<file path="src/rtl/multi_port_accumulator.sv">
// N-channel combiner: each accepted beat is reduced to a channel sum, optionally
// accumulated into a running total, and queued in a DEPTH-entry result FIFO.
module multi_port_accumulator #(
    parameter int unsigned WIDTH    = 8,
    parameter int unsigned CHANNELS = 2,
    parameter int unsigned DEPTH    = 4,
    localparam int unsigned RW      = WIDTH + $clog2(CHANNELS),
    localparam int unsigned CW      = $clog2(DEPTH + 1),
    localparam int unsigned PW      = $clog2(DEPTH)
) (
    input  logic                      clk,
    input  logic                      rst,
    input  logic [CHANNELS*WIDTH-1:0] data_in,
    input  logic                      valid_in,
    output logic                      ready_out,
    input  logic                      mode_in,
    input  logic                      clear_in,
    output logic [RW-1:0]             result_out,
    output logic                      result_valid,
    input  logic                      result_ready,
    output logic [CW-1:0]             count_out,
    output logic                      overflow_out
);

    logic [RW-1:0] mem [DEPTH];
    logic [PW-1:0] wr_ptr;
    logic [PW-1:0] rd_ptr;
    logic [CW-1:0] count;
    logic [RW-1:0] acc;
    logic          ovf;

    logic [RW-1:0] sum;
    logic [RW:0]   acc_sum;
    logic          push;
    logic          pop;
    logic [RW-1:0] push_val;
    logic [RW-1:0] acc_next;
    logic          ovf_next;

    // Channel reduction at RW bits, wide enough that it can never wrap.
    always_comb begin
        sum = '0;
        for (int c = 0; c < CHANNELS; c++) begin
            sum = sum + RW'(data_in[c*WIDTH +: WIDTH]);
        end
    end

    assign acc_sum = {1'b0, acc} + {1'b0, sum};
    assign push    = valid_in && ready_out;
    assign pop     = result_valid && result_ready;

    // Accumulator update; a clear colliding with a mode-1 beat restarts from the beat's sum.
    always_comb begin
        push_val = sum;
        acc_next = acc;
        ovf_next = ovf;
        if (push) begin
            if (mode_in) begin
                if (clear_in) begin
                    acc_next = sum;
                    ovf_next = 1'b0;
                end else begin
                    acc_next = acc_sum[RW-1:0];
                    push_val = acc_sum[RW-1:0];
                    if (acc_sum[RW]) begin
                        ovf_next = 1'b1;
                    end
                end
            end else if (clear_in) begin
                acc_next = '0;
                ovf_next = 1'b0;
            end
        end else if (clear_in) begin
            acc_next = '0;
            ovf_next = 1'b0;
        end
    end

    always_ff @(posedge clk or posedge rst) begin
        if (rst) begin
            acc <= '0;
            ovf <= 1'b0;
        end else begin
            acc <= acc_next;
            ovf <= ovf_next;
        end
    end

    // Result FIFO; DEPTH is a power of two so the pointers wrap on their own.
    always_ff @(posedge clk or posedge rst) begin
        if (rst) begin
            for (int i = 0; i < DEPTH; i++) begin
                mem[i] <= '0;
            end
            wr_ptr <= '0;
            rd_ptr <= '0;
            count  <= '0;
        end else begin
            if (push) begin
                mem[wr_ptr] <= push_val;
                wr_ptr      <= wr_ptr + PW'(1);
            end
            if (pop) begin
                rd_ptr <= rd_ptr + PW'(1);
            end
            case ({push, pop})
                2'b10:   count <= count + CW'(1);
                2'b01:   count <= count - CW'(1);
                default: count <= count;
            endcase
        end
    end

    assign ready_out    = (count < CW'(DEPTH));
    assign result_valid = (count != '0);
    assign result_out   = mem[rd_ptr];
    assign count_out    = count;
    assign overflow_out = ovf;

endmodule

</file>
<file path="config.mk">
export PLATFORM = asap7
export DESIGN_NAME = multi_port_accumulator
export DESIGN_NICKNAME = d
export VERILOG_FILES = /design/src/rtl/multi_port_accumulator.sv
export SDC_FILE = /design/constraint.sdc
export NUM_CORES = 1
export LEC_CHECK = 0
export BUFFER_PORTS_ARGS = -buffer_cell BUFx2_ASAP7_75t_R
export CORE_MARGIN = 1.5
export CORE_UTILIZATION = 40
export CORNER = TC
export CTS_BUF_LIST = BUFx16f_ASAP7_75t_R
export DETAILED_ROUTE_END_ITERATION = 6
export PLACE_DENSITY = 0.69
export SLEW_MARGIN = 25
export SYNTH_ARGS = -nofsm -noshare
export SYNTH_HDL_FRONTEND = slang
export SYNTH_SLANG_ARGS = --single-unit
</file>
<file path="constraint.sdc">
# times in ps, capacitances in fF
create_clock -name clk -period 480 [get_ports clk]
set_clock_uncertainty 5 [all_clocks]
set_input_delay 48 -clock clk [delete_from_list [all_inputs] [get_ports clk]]
set_output_delay 48 -clock clk [all_outputs]
set_load 0.5 [all_outputs]
</file>
Word-level counts from Yosys, hierarchy flattened
Cells that the tools add are included.
Word-level totals
  output and inout port bits: 15
  input port bits: 22
  register bits after elaboration: 53
  logic and storage cells: 47
Operators by class
  bitwise operators: 2
  order comparisons: 4
  $add $sub $neg: 6
  mux-type cells: 18
  reductions and logical operators: 5
  eq/ne operators: 3
Operator list (number)
  9-bit 2-to-1 mux: 9
  36-bit bitwise mux: 1
  9-bit binary-select mux with 2-bit select: 1
  9-bit demux with 2-bit select: 1
  9-bit by 9-bit adder with 10-bit output: 1
  8-bit by 8-bit adder with 9-bit output: 1
  3-bit greater-or-equal comparator, second input constant: 2
  2-bit NOT with 3-bit output: 2
  3-bit one-hot mux with 2 select lines: 1
  1-bit 2-to-1 mux: 5
  2-bit by 1-bit adder with 2-bit output, second input constant: 2
  4-bit inequality test, second input constant: 1
  3-bit by 1-bit adder with 3-bit output, second input constant: 1
  1-bit logical AND: 3
  3-bit by 1-bit less-than comparator with 1-bit output, second input constant: 1
  3-bit less-than comparator, second input constant: 1
  3-bit nonzero test: 1
  3-bit by 1-bit subtractor with 3-bit output, second input constant: 1
  2-bit by 1-bit equality test with 1-bit output, second input constant: 1
  2-bit equality test, second input constant: 1
  2-bit nonzero test: 1

Logic depth before layout (Yosys ltp)
Gate-level depths: netlist of the first run.
  word-level depth: 6
  mapped depth: 13
  gate-level depth less buffers: 13

Worst setup path after synthesis of the first run
OpenSTA, ideal clock, no wires.
  kind: input port to flip-flop
  start point: input port data_in[0]
  end point: register mem[17] (netlist name)
  arrival time: 485.2 ps
  path buffers: 0
  stages: 13
  setup slack: -29.4 ps
  setup time: 19.2 ps
  data required time: 455.8 ps
  path through: NAND2x1 FAx1 INVx1 FAx1 FAx1 INVx1 FAx1 MAJx2 OA211x2 OA31x2 XNOR2x1 OA21x2 OA31x2
On the way
  word-level cells in the longest chain between the ends: 6
RTL lines
  start, declared: RTL line 13  | input logic [CHANNELS*WIDTH-1:0] data_in,
  8-bit by 8-bit adder with 9-bit output (*): RTL line 44  | sum = sum + RW'(data_in[c*WIDTH +: WIDTH]);
  9-bit by 9-bit adder with 10-bit output: RTL line 48  | assign acc_sum = {1'b0, acc} + {1'b0, sum};
  9-bit 2-to-1 mux: RTL line 59  | if (clear_in) begin
  9-bit 2-to-1 mux: RTL line 58  | if (mode_in) begin
  9-bit 2-to-1 mux (*): RTL line 57  | if (push) begin
  36-bit bitwise mux (*): RTL line 100  | mem[wr_ptr] <= push_val;
  end signal, assigned by index: RTL line 100
  end, declared: RTL line 25  | logic [RW-1:0] mem [DEPTH];
Every way passes the cells marked *; elsewhere a longest branch is shown, timed or not.
A chain may end at the register's enable or synchronous reset.

Worst setup path in the final report of the first run
Same ends and word-level chain as after synthesis.

==> metrics, run 1 <==
clk root buf=BUFx16f; Max Fclk=2.22 GHz; share of flip-flops with an asynchronous set or reset=1.00; P&R area growth vs syn=16.8%; kind of critical path=in -> reg; Setup Fix Bufs, Post-CTS=0; total CTS buffers=5; Tightest Pin Transition=around 150 ps; PostCTS Resize Cnt=0; Synth Area per Inst=roughly 0.14 sq um; Seq/Total Area, Yosys=0.346; Arr. time, crit path=468 ps; CP cell instances=BUFx2 -> NAND2x2 -> FAx1 -> INVx1 -> FAx1 -> FAx1 -> INVx1 -> FAx1 -> MAJx2 -> OA211x2 -> OA31x2 -> XNOR2x1 -> OA21x2 -> OA31x2; RSZ-0062 raised after global routing=false; gr usage total=0.0582; net count of the finished layout=546; largest net degree at the start of global routing=24; most numerous cell on the critical path=FAx1; Startpoint Class=input port; placement row count=44; Initial Util=0.406; Sink Count=53; Worst path max stage delay=56 ps; 1st-iter DRT viols=75; Cells after Synth=424; CP Capture Type=register; # hold bufs at CTS=0; Area after DPL=66.1 sq um; Hold WS=12.8 ps; crit path max-delay cell type=FAx1; Routed WL=between 1 and 1.5 mm; Die Span Y=15.1 microns; fin worst setup slack=slightly below 30 ps; Syn Std Cell Area=58.1 sq um; RD Place Congestion=0.523; Clock transition at path regs=12 ps; most frequent cells in the layout=DFFASRHQNx1, TIEHIx1, AO21x1, INVx1; # setup viols final=0; Final Cell Area=67.9 sq um; Rel. slew slack=0.532; Top FF cell, synth=DFFASRHQNx1; PwrDens=11,500 nW/um^2; antenna-violating nets left=0; Clock Latency Late Sink=42 ps; worst min path class=in -> async; Final Slew Violations=0; DR vias=~4,000; status=complete, no violations; DP HPWL=838 microns; drc violations=0; post-layout power=779 uW; Final Hold Viols=0; Final min period=between 400 and 500 ps; Worst Path Max Fanout=4; CTS H-tree depth=2; gr ovfl total=0; maximum buffer depth of the clock tree=2; MaxCap Viol Count=0; first-pass GRT wire length=1.75 mm; routed length per instance=1.78 microns; Port Buffers=36; vias in the first global route=3,645; Die Wd=15.1 microns; Synth Register Bits=53; Data required, critical path=497 ps; die area=227 sq um; dpl ws=-16.0 ps; Synth warnings=1; post-DR vias/cell=6.50; share of layout cells above drive strength 1=0.374; I/O pin count=37; drt first pass iters=3; antenna cell count=0; Pleak=46.6 nW; CTS tree=built; Max IR drop VDD=3550 uV; Core Box Area=about 140 sq um; Netlist cell types=38; Tcrit/Tclk final=0.939
where the power goes:
| part | leakage, nW | internal, mW | switching, mW |
|---|---|---|---|
| Sequential | 9.28 | 0.209 | 0.0489 |
| Combinational | 34.6 | 0.223 | 0.175 |
| Clock | 2.71 | 0.0738 | 0.0493 |
critical path: cells and delay by family:
| kind | cells | cell delay, ps |
|---|---|---|
| and+or+nand+nor | 1 | 14 |
| AOI/OAI and AO/OA | 4 | 126 |
| buffers and inverters | 3 | 63 |
| adders and majority gates | 5 | 186 |
| xor gates and xnor gates | 1 | 28 |
layer usage:
metal,track usage,wire length (microns)
M2,0.133,430
M3,0.121,556
M4,0.0132,72
M5,0.0144,25
M6,0,0
M7,0,0
synthesized netlist by cell type (11+ instances only):
cell type    number  area share
DFFASRHQNx1      53        0.35
AO21x1           51       0.077
INVx1            48       0.036
AND2x2           36       0.054
NAND2x1          31       0.047
NOR2x1           24       0.036
XNOR2x2          22       0.061
OA211x2          17       0.034
AOI21x1          14       0.028
BUFx2            13       0.016
OA21x2           13       0.023
OR2x2            12       0.018
OR3x1            11       0.017
metrics by stage:
step | instances | TNS (ps) | util
after floorplan | 476 | -49.2 | -
after global placement | 599 | -30.4 | 0.459
after detailed placement | 601 | -90.4 | 0.462
after CTS | 609 | 0 | 0.475
after global routing | 609 | 0 | 0.475
final | 609 | 0 | 0.475
final cells by class:
type	instances	area (sq um)
fillers	717	75.1
multi-input cells	305	34.4
flip-flops and latches	53	20.1
repair buffers	54	4.61
well taps	88	2.57
tie cells	53	2.32
inverters	48	2.13
clock buffers	5	1.60
clock inverters	3	0.175
worst paths after layout:
check	to	start	slack, ps	depth (start not counted)
worst max register to register	acc[8]	acc[0]	49	12
worst min-delay path	acc[1]	rst	13	2
worst min register to register	overflow_out	overflow_out	55	1
max in group asynchronous	mem[22]	rst	372	4
min in group clk	overflow_out	clear_in	33	2
worst max-delay path	mem[17]	data_in[0]	29	14
registers in the layout, indices dropped and copies added, names as in the netlist:
register,cells
count_out,3
acc,9
rd_ptr,2
wr_ptr,2
mem,36
overflow_out,1
logic make-up after synthesis:
| family | count (synthesis) | synth area share |
|---|---|---|
| xor+xnor | 31 | 0.0858 |
| flops | 53 | 0.346 |
| buf+inv | 65 | 0.0624 |
| fa+ha+maj | 11 | 0.0298 |
| simple gates | 137 | 0.219 |
| compound gates | 126 | 0.256 |
| other cells | 1 | 0.000752 |
Power figures use the tool's default switching activity.
==> inputs of run 2 (changes only) <==
--- a/config.mk
+++ b/config.mk
@@ -11,7 +11,7 @@
 export CORNER = TC
 export CTS_BUF_LIST = BUFx16f_ASAP7_75t_R
 export DETAILED_ROUTE_END_ITERATION = 6
-export PLACE_DENSITY = 0.69
+export PLACE_DENSITY = 0.67
 export SLEW_MARGIN = 25
 export SYNTH_ARGS = -nofsm -noshare
 export SYNTH_HDL_FRONTEND = slang
==> constraint.sdc (replaced) <==
# times in ps, capacitances in fF
create_clock -name clk -period 450 [get_ports clk]
set_clock_uncertainty 5 [all_clocks]
set_input_delay 45 -clock clk [delete_from_list [all_inputs] [get_ports clk]]
set_output_delay 45 -clock clk [all_outputs]
set_load 0.5 [all_outputs]
==> run 2 against run 1 <==
Effect of this change:
- critical path depth unchanged
- die area unchanged
- sequential power up 5%
- via count up 1.6%
- clock power up 9.8%
- register-to-register slack worse by 31 ps
- first-iteration DRC count down 56%
- worst hold slack better by 2.1 ps
- total power up 7.3%
- largest cell class unchanged
==> metrics, run 2 (synthesis gave the netlist of run 1 again) <==
status=complete, no violations; total CTS buffers=5; WP depth=14; largest net degree at the start of global routing=54; CTS H-tree depth=2; clk root buf=BUFx16f; first-pass GRT wire length=1.82 mm; Die Span Y=between 15 and 20 microns; RSZ-0062 raised after global routing=false; DR vias=4,026; PwrDens=12,200 nW/um^2; max reg flops=36; antenna-violating nets left=0; gr usage total=0.0609; CP bufs+invs=3; worst reg2reg path depth=12; RD Place Congestion=0.512; Pleak=47.3 nW; Tightest Pin Transition=105 ps; antenna cell count=0; Die Wd=15.1 microns; Final min period=435 ps; MaxCap Viol Count=0; most frequent cells in the layout=DFFASRHQNx1, TIEHIx1, AO21x1, INVx1, AND2x2; Final Cell Area=68.3 sq um; Hold WS=15.0 ps; placed instance count=601; Clock transition at path regs=13 ps; Final Hold Viols=0; Max Fclk=roughly 2.3 GHz; DR WL M3=between 500 and 600 microns; FF-to-FF Start=acc[0]; Final Slew Violations=0; die area=227 sq um; Worst Path Max Fanout=4; Crit path max-delay family=adder cells; crit path to=mem[17]; P&R area growth vs syn=17.5%; gr ovfl total=0; most numerous cell on the critical path=FAx1; Worst path max stage delay=around 55 ps; DP HPWL=approximately 840 microns; M2 wire length=429 microns; kind of critical path=in -> reg; R2R setup slack=18 ps; net count of the finished layout=~550; maximum buffer depth of the clock tree=2; worst r2r dst=acc[8]; worst min path class=in -> async; routed length per instance=1.82 microns; drt first pass iters=2; Rel. slew slack=0.673; # setup viols final=0; drc violations=0; Arr. time, crit path=453 ps; Biggest register=mem; critical path startpoint=data_in[0]; CP cell instances=BUFx6f -> NAND2x2 -> FAx1 -> INVx1 -> FAx1 -> FAx1 -> INVx1 -> FAx1 -> MAJx2 -> OA211x2 -> OA31x2 -> XNOR2x1 -> OA21x2 -> OA31x2; Fin Setup TNS=0 ps; placement row count=44; I/O pin count=37; M4 routed WL=74 microns; post-DR vias/cell=6.59; Max IR drop VDD=~2900 uV; Initial Util=0.406; vias in the first global route=3,800; Routed WL=1.12 mm; Startpoint Class=input port; crit path max-delay cell type=FAx1; Sink Count=53; Data required, critical path=468 ps; CTS tree=built; Tcrit/Tclk final=0.966; Clock Latency Late Sink=42 ps; Area after DPL=65.8 sq um; share of layout cells above drive strength 1=0.379; # hold bufs at CTS=0; Layout Cells excl Fill=611; 1st-iter DRT viols=33; Port Buffers=36; CP Capture Type=register; post-layout power=836 uW; Core Box Area=143 sq um
run 2: cell count changes in the layout (fill, tap and decap cells not counted), sizes merged:
cell / change
BUF: +2
run 2: stage by stage:
stage	setup WS, ps	utilization
2_1_floorplan	-40.6	-
3_3_place_gp	-34.8	0.460
3_5_place_dp	-40.1	0.460
4_1_cts	3.07	0.473
5_1_grt	0.223	0.478
6_report	15.2	0.478
run 2: worst min-delay path by stage:
stage | slack (ps) | cells after the start | end | from
2_1_floorplan | 50 | 1 | overflow_out | overflow_out
3_3_place_gp | 55 | 1 | overflow_out | overflow_out
3_5_place_dp | 55 | 1 | overflow_out | overflow_out
4_1_cts | 28 | 3 | count_out[2] | result_ready
5_1_grt | 16 | 2 | acc[0] | rst
6_report | 15 | 2 | acc[0] | rst
run 2: final cells by class:
type	count	area [sq um]
sequential	53	20.1
tie	53	2.32
timing repair buffer	56	4.94
inverter	48	2.14
fill	741	74.7
clock inverter	3	0.219
tap	88	2.57
clock buffer	5	1.60
multi-input combinational	305	34.4
run 2: repair_timing:
action                                  4_1_cts  5_1_grt
setup buffers                                 0        0
gates resized for setup                       0        8
endpoints found under the setup margin        0        5
run 2: power breakdown:
part | internal [mW] | switching (mW) | total, mW
Sequential | 0.223 | 0.0493 | 0.272
Combinational | 0.239 | 0.190 | 0.429
Clock | 0.0797 | 0.0551 | 0.135
run 2: routing by layer:
layer / track usage / vias to the layer above / part of all wire
M1: - / 1571 / -
M2: 0.135 / 2263 / 0.38
M3: 0.130 / 166 / 0.53
M4: 0.0147 / 26 / 0.066
M5: 0.0129 / 0 / 0.022
M6: 0 / 0 / 0
M7: 0 / - / 0
==> inputs of run 3 (changes only) <==
--- a/config.mk
+++ b/config.mk
@@ -11,6 +11,8 @@
 export CORNER = TC
 export CTS_BUF_LIST = BUFx16f_ASAP7_75t_R
 export DETAILED_ROUTE_END_ITERATION = 6
+export GPL_ROUTABILITY_DRIVEN = 1
+export GPL_TIMING_DRIVEN = 0
 export PLACE_DENSITY = 0.67
 export SLEW_MARGIN = 25
 export SYNTH_ARGS = -nofsm -noshare
==> constraint.sdc (replaced) <==
# times in ps, capacitances in fF
create_clock -name clk -period 450 [get_ports clk]
set_clock_uncertainty 5 [all_clocks]
set_input_delay 67.5 -clock clk [delete_from_list [all_inputs] [get_ports clk]]
set_output_delay 67.5 -clock clk [all_outputs]
set_load 0.5 [all_outputs]
==> run 3 against run 2 <==
Effect of this change:
- the run now ends with setup timing unresolved
- sequential cell count stayed put
- clock-buffer cell count did not move
- largest cell class unchanged
- first-iteration DRC count up 110%
- critical path depth unchanged
- highest routed layer unchanged
- sequential share of layout area decreased by 0.43 points
- critical path type unchanged
- sequential power decreased by 2%
- utilization increased by 0.70 points
- routed wire length fell by 0.18%
==> metrics, run 3 (synthesis gave the netlist of run 1 again) <==
Die Wd=15.1 microns; antenna-violating nets left=0; # hold bufs at CTS=0; Clock transition at path regs=12 ps; PwrDens=roughly 12,000 nW/um^2; Clock Latency Late Sink=42 ps; # setup viols final=6; kind of critical path=in -> reg; maximum buffer depth of the clock tree=2; Core Box Area=about 140 sq um; clk root buf=BUFx16f; gr usage total=0.0612; Rel. slew slack=0.695; Tcrit/Tclk final=1.05; total CTS buffers=5; CTS tree=built; I/O pin count=37; Arr. time, crit path=488 ps; CP bufs+invs=3; drc violations=0; MaxCap Viol Count=0; Sink Count=53; crit path max-delay cell type=FAx1; Biggest register=mem; die area=roughly 230 sq um; share of the core filled with cells=0.485; DR vias=4,063; Worst Path Max Fanout=4; Data required, critical path=468 ps; 1st-iter DRT viols=70; post-DR vias/cell=around 6.6; Crit path max-delay family=adder cells; max reg flops=36; status=finished with violations; post-layout power=841 uW; Tightest Pin Transition=97.7 ps; worst min path class=in -> async; share of layout cells above drive strength 1=0.389; RD Place Congestion=0.510; CP Capture Type=register; Die Span Y=15.1 microns; P&R area growth vs syn=19.2%; fin worst setup slack=-20.6 ps; largest net degree at the start of global routing=22; vias in the first global route=3,759; most frequent cells in the layout=DFFASRHQNx1, TIEHIx1, AO21x1, INVx1, BUFx2; Pleak=48.8 nW; DP HPWL=between 800 and 900 microns; CP cell instances=BUFx12f -> NAND2x2 -> FAx1 -> INVx1 -> FAx1 -> FAx1 -> INVx1 -> FAx1 -> MAJx2 -> OA211x2 -> OA31x2 -> XNOR2x1 -> OA21x2 -> OA31x2; Startpoint Class=input port; antenna cell count=0; routed length per instance=between 1.5 and 2 microns; RSZ-0062 raised after global routing=true; Worst path max stage delay=56 ps; M4 Use GR=0.0151; net count of the finished layout=554; Initial Util=0.406; Routed WL=1.11 mm; Max IR drop VDD=about 3200 uV; first-pass GRT wire length=1.84 mm; Fin Setup TNS=-105 ps; M3 Resource Use GR=0.129; Final Hold Viols=0; M2 Track Usage GR=0.139; Final Slew Violations=0; Final min period=471 ps; Max Fclk=2.13 GHz; drt first pass iters=4; gr ovfl total=0; Hold WS=33.5 ps; placement row count=44; Port Buffers=32; dpl ws=-134 ps; GRT Max-Usage Layer=M2; most numerous cell on the critical path=FAx1; CTS H-tree depth=2; violated checks=setup timing
==> run 3: cell count changes in the layout (fill, tap and decap cells not counted), moves of 3 or more <==
cell,delta
BUFx12f,+4
BUFx3,-8
BUFx2,+8
BUFx4f,+3
==> run 3: path summary, 6_finish.rpt <==
path,start,slack (ps),to,cells after the start
setup / recovery,data_in[8],-21,mem[17],14
hold / removal,rst,33,count_out[1],2
setup reg to reg,acc[0],12,acc[8],12
hold reg to reg,overflow_out,53,overflow_out,1
max in group asynchronous,rst,320,mem[23],4
min in group clk,result_ready,51,count_out[2],3
==> run 3: metal layers <==
metal  up-vias  wire length [microns]
M1        1581                      -
M7           -                      0
M4          24                     72
M6           0                      0
M3         157                    584
M2        2301                    436
M5           0                     20
==> run 3: per-stage QoR <==
stage	cell area (sq um)	std cells
after detailed placement	65.9	598
after global routing	69.3	617
after floorplan	60.5	476
final	69.3	617
after global placement	65.4	596
after CTS	68.8	613
==> run 3: timing repair <==
action / CTS / global route
resized for setup: 14 / 2
hold endpoints to repair: 0 / 0
setup buffers: 7 / 4
gates cloned: 0 / 0
endpoints found under the setup margin: 18 / 19
pin swaps: 8 / 10
==> run 3: area by class of cell <==
cell class / count / area, sq um
Sequential cell: 53 / 20.1
Clock buffer: 5 / 1.60
Timing Repair Buffer: 45 / 4.32
Multi-Input combinational cell: 305 / 34.6
Tap cell: 88 / 2.57
Inverter: 48 / 2.14
Fill cell: 720 / 73.7
Tie cell: 53 / 2.32
Clock inverter: 3 / 0.175
Buffer: 17 / 1.53
==> run 3: where the power goes <==
part           leakage, nW  internal, mW  switching, mW  total, mW
registers             9.28         0.223         0.0427      0.266
clock network         2.71        0.0786         0.0524      0.131
logic                 36.8         0.244          0.201      0.444
==> run 3: worst register-to-register path: cells and delay by family, from the launching register on <==
family | cells | stage delay (ps)
AOI/OAI and AO/OA | 3 | 85
and+or+nand+nor | 2 | 72
adders and majority gates | 4 | 130
xor gates and xnor gates | 1 | 29
DFF | 1 | 65
buffers and inverters | 2 | 46
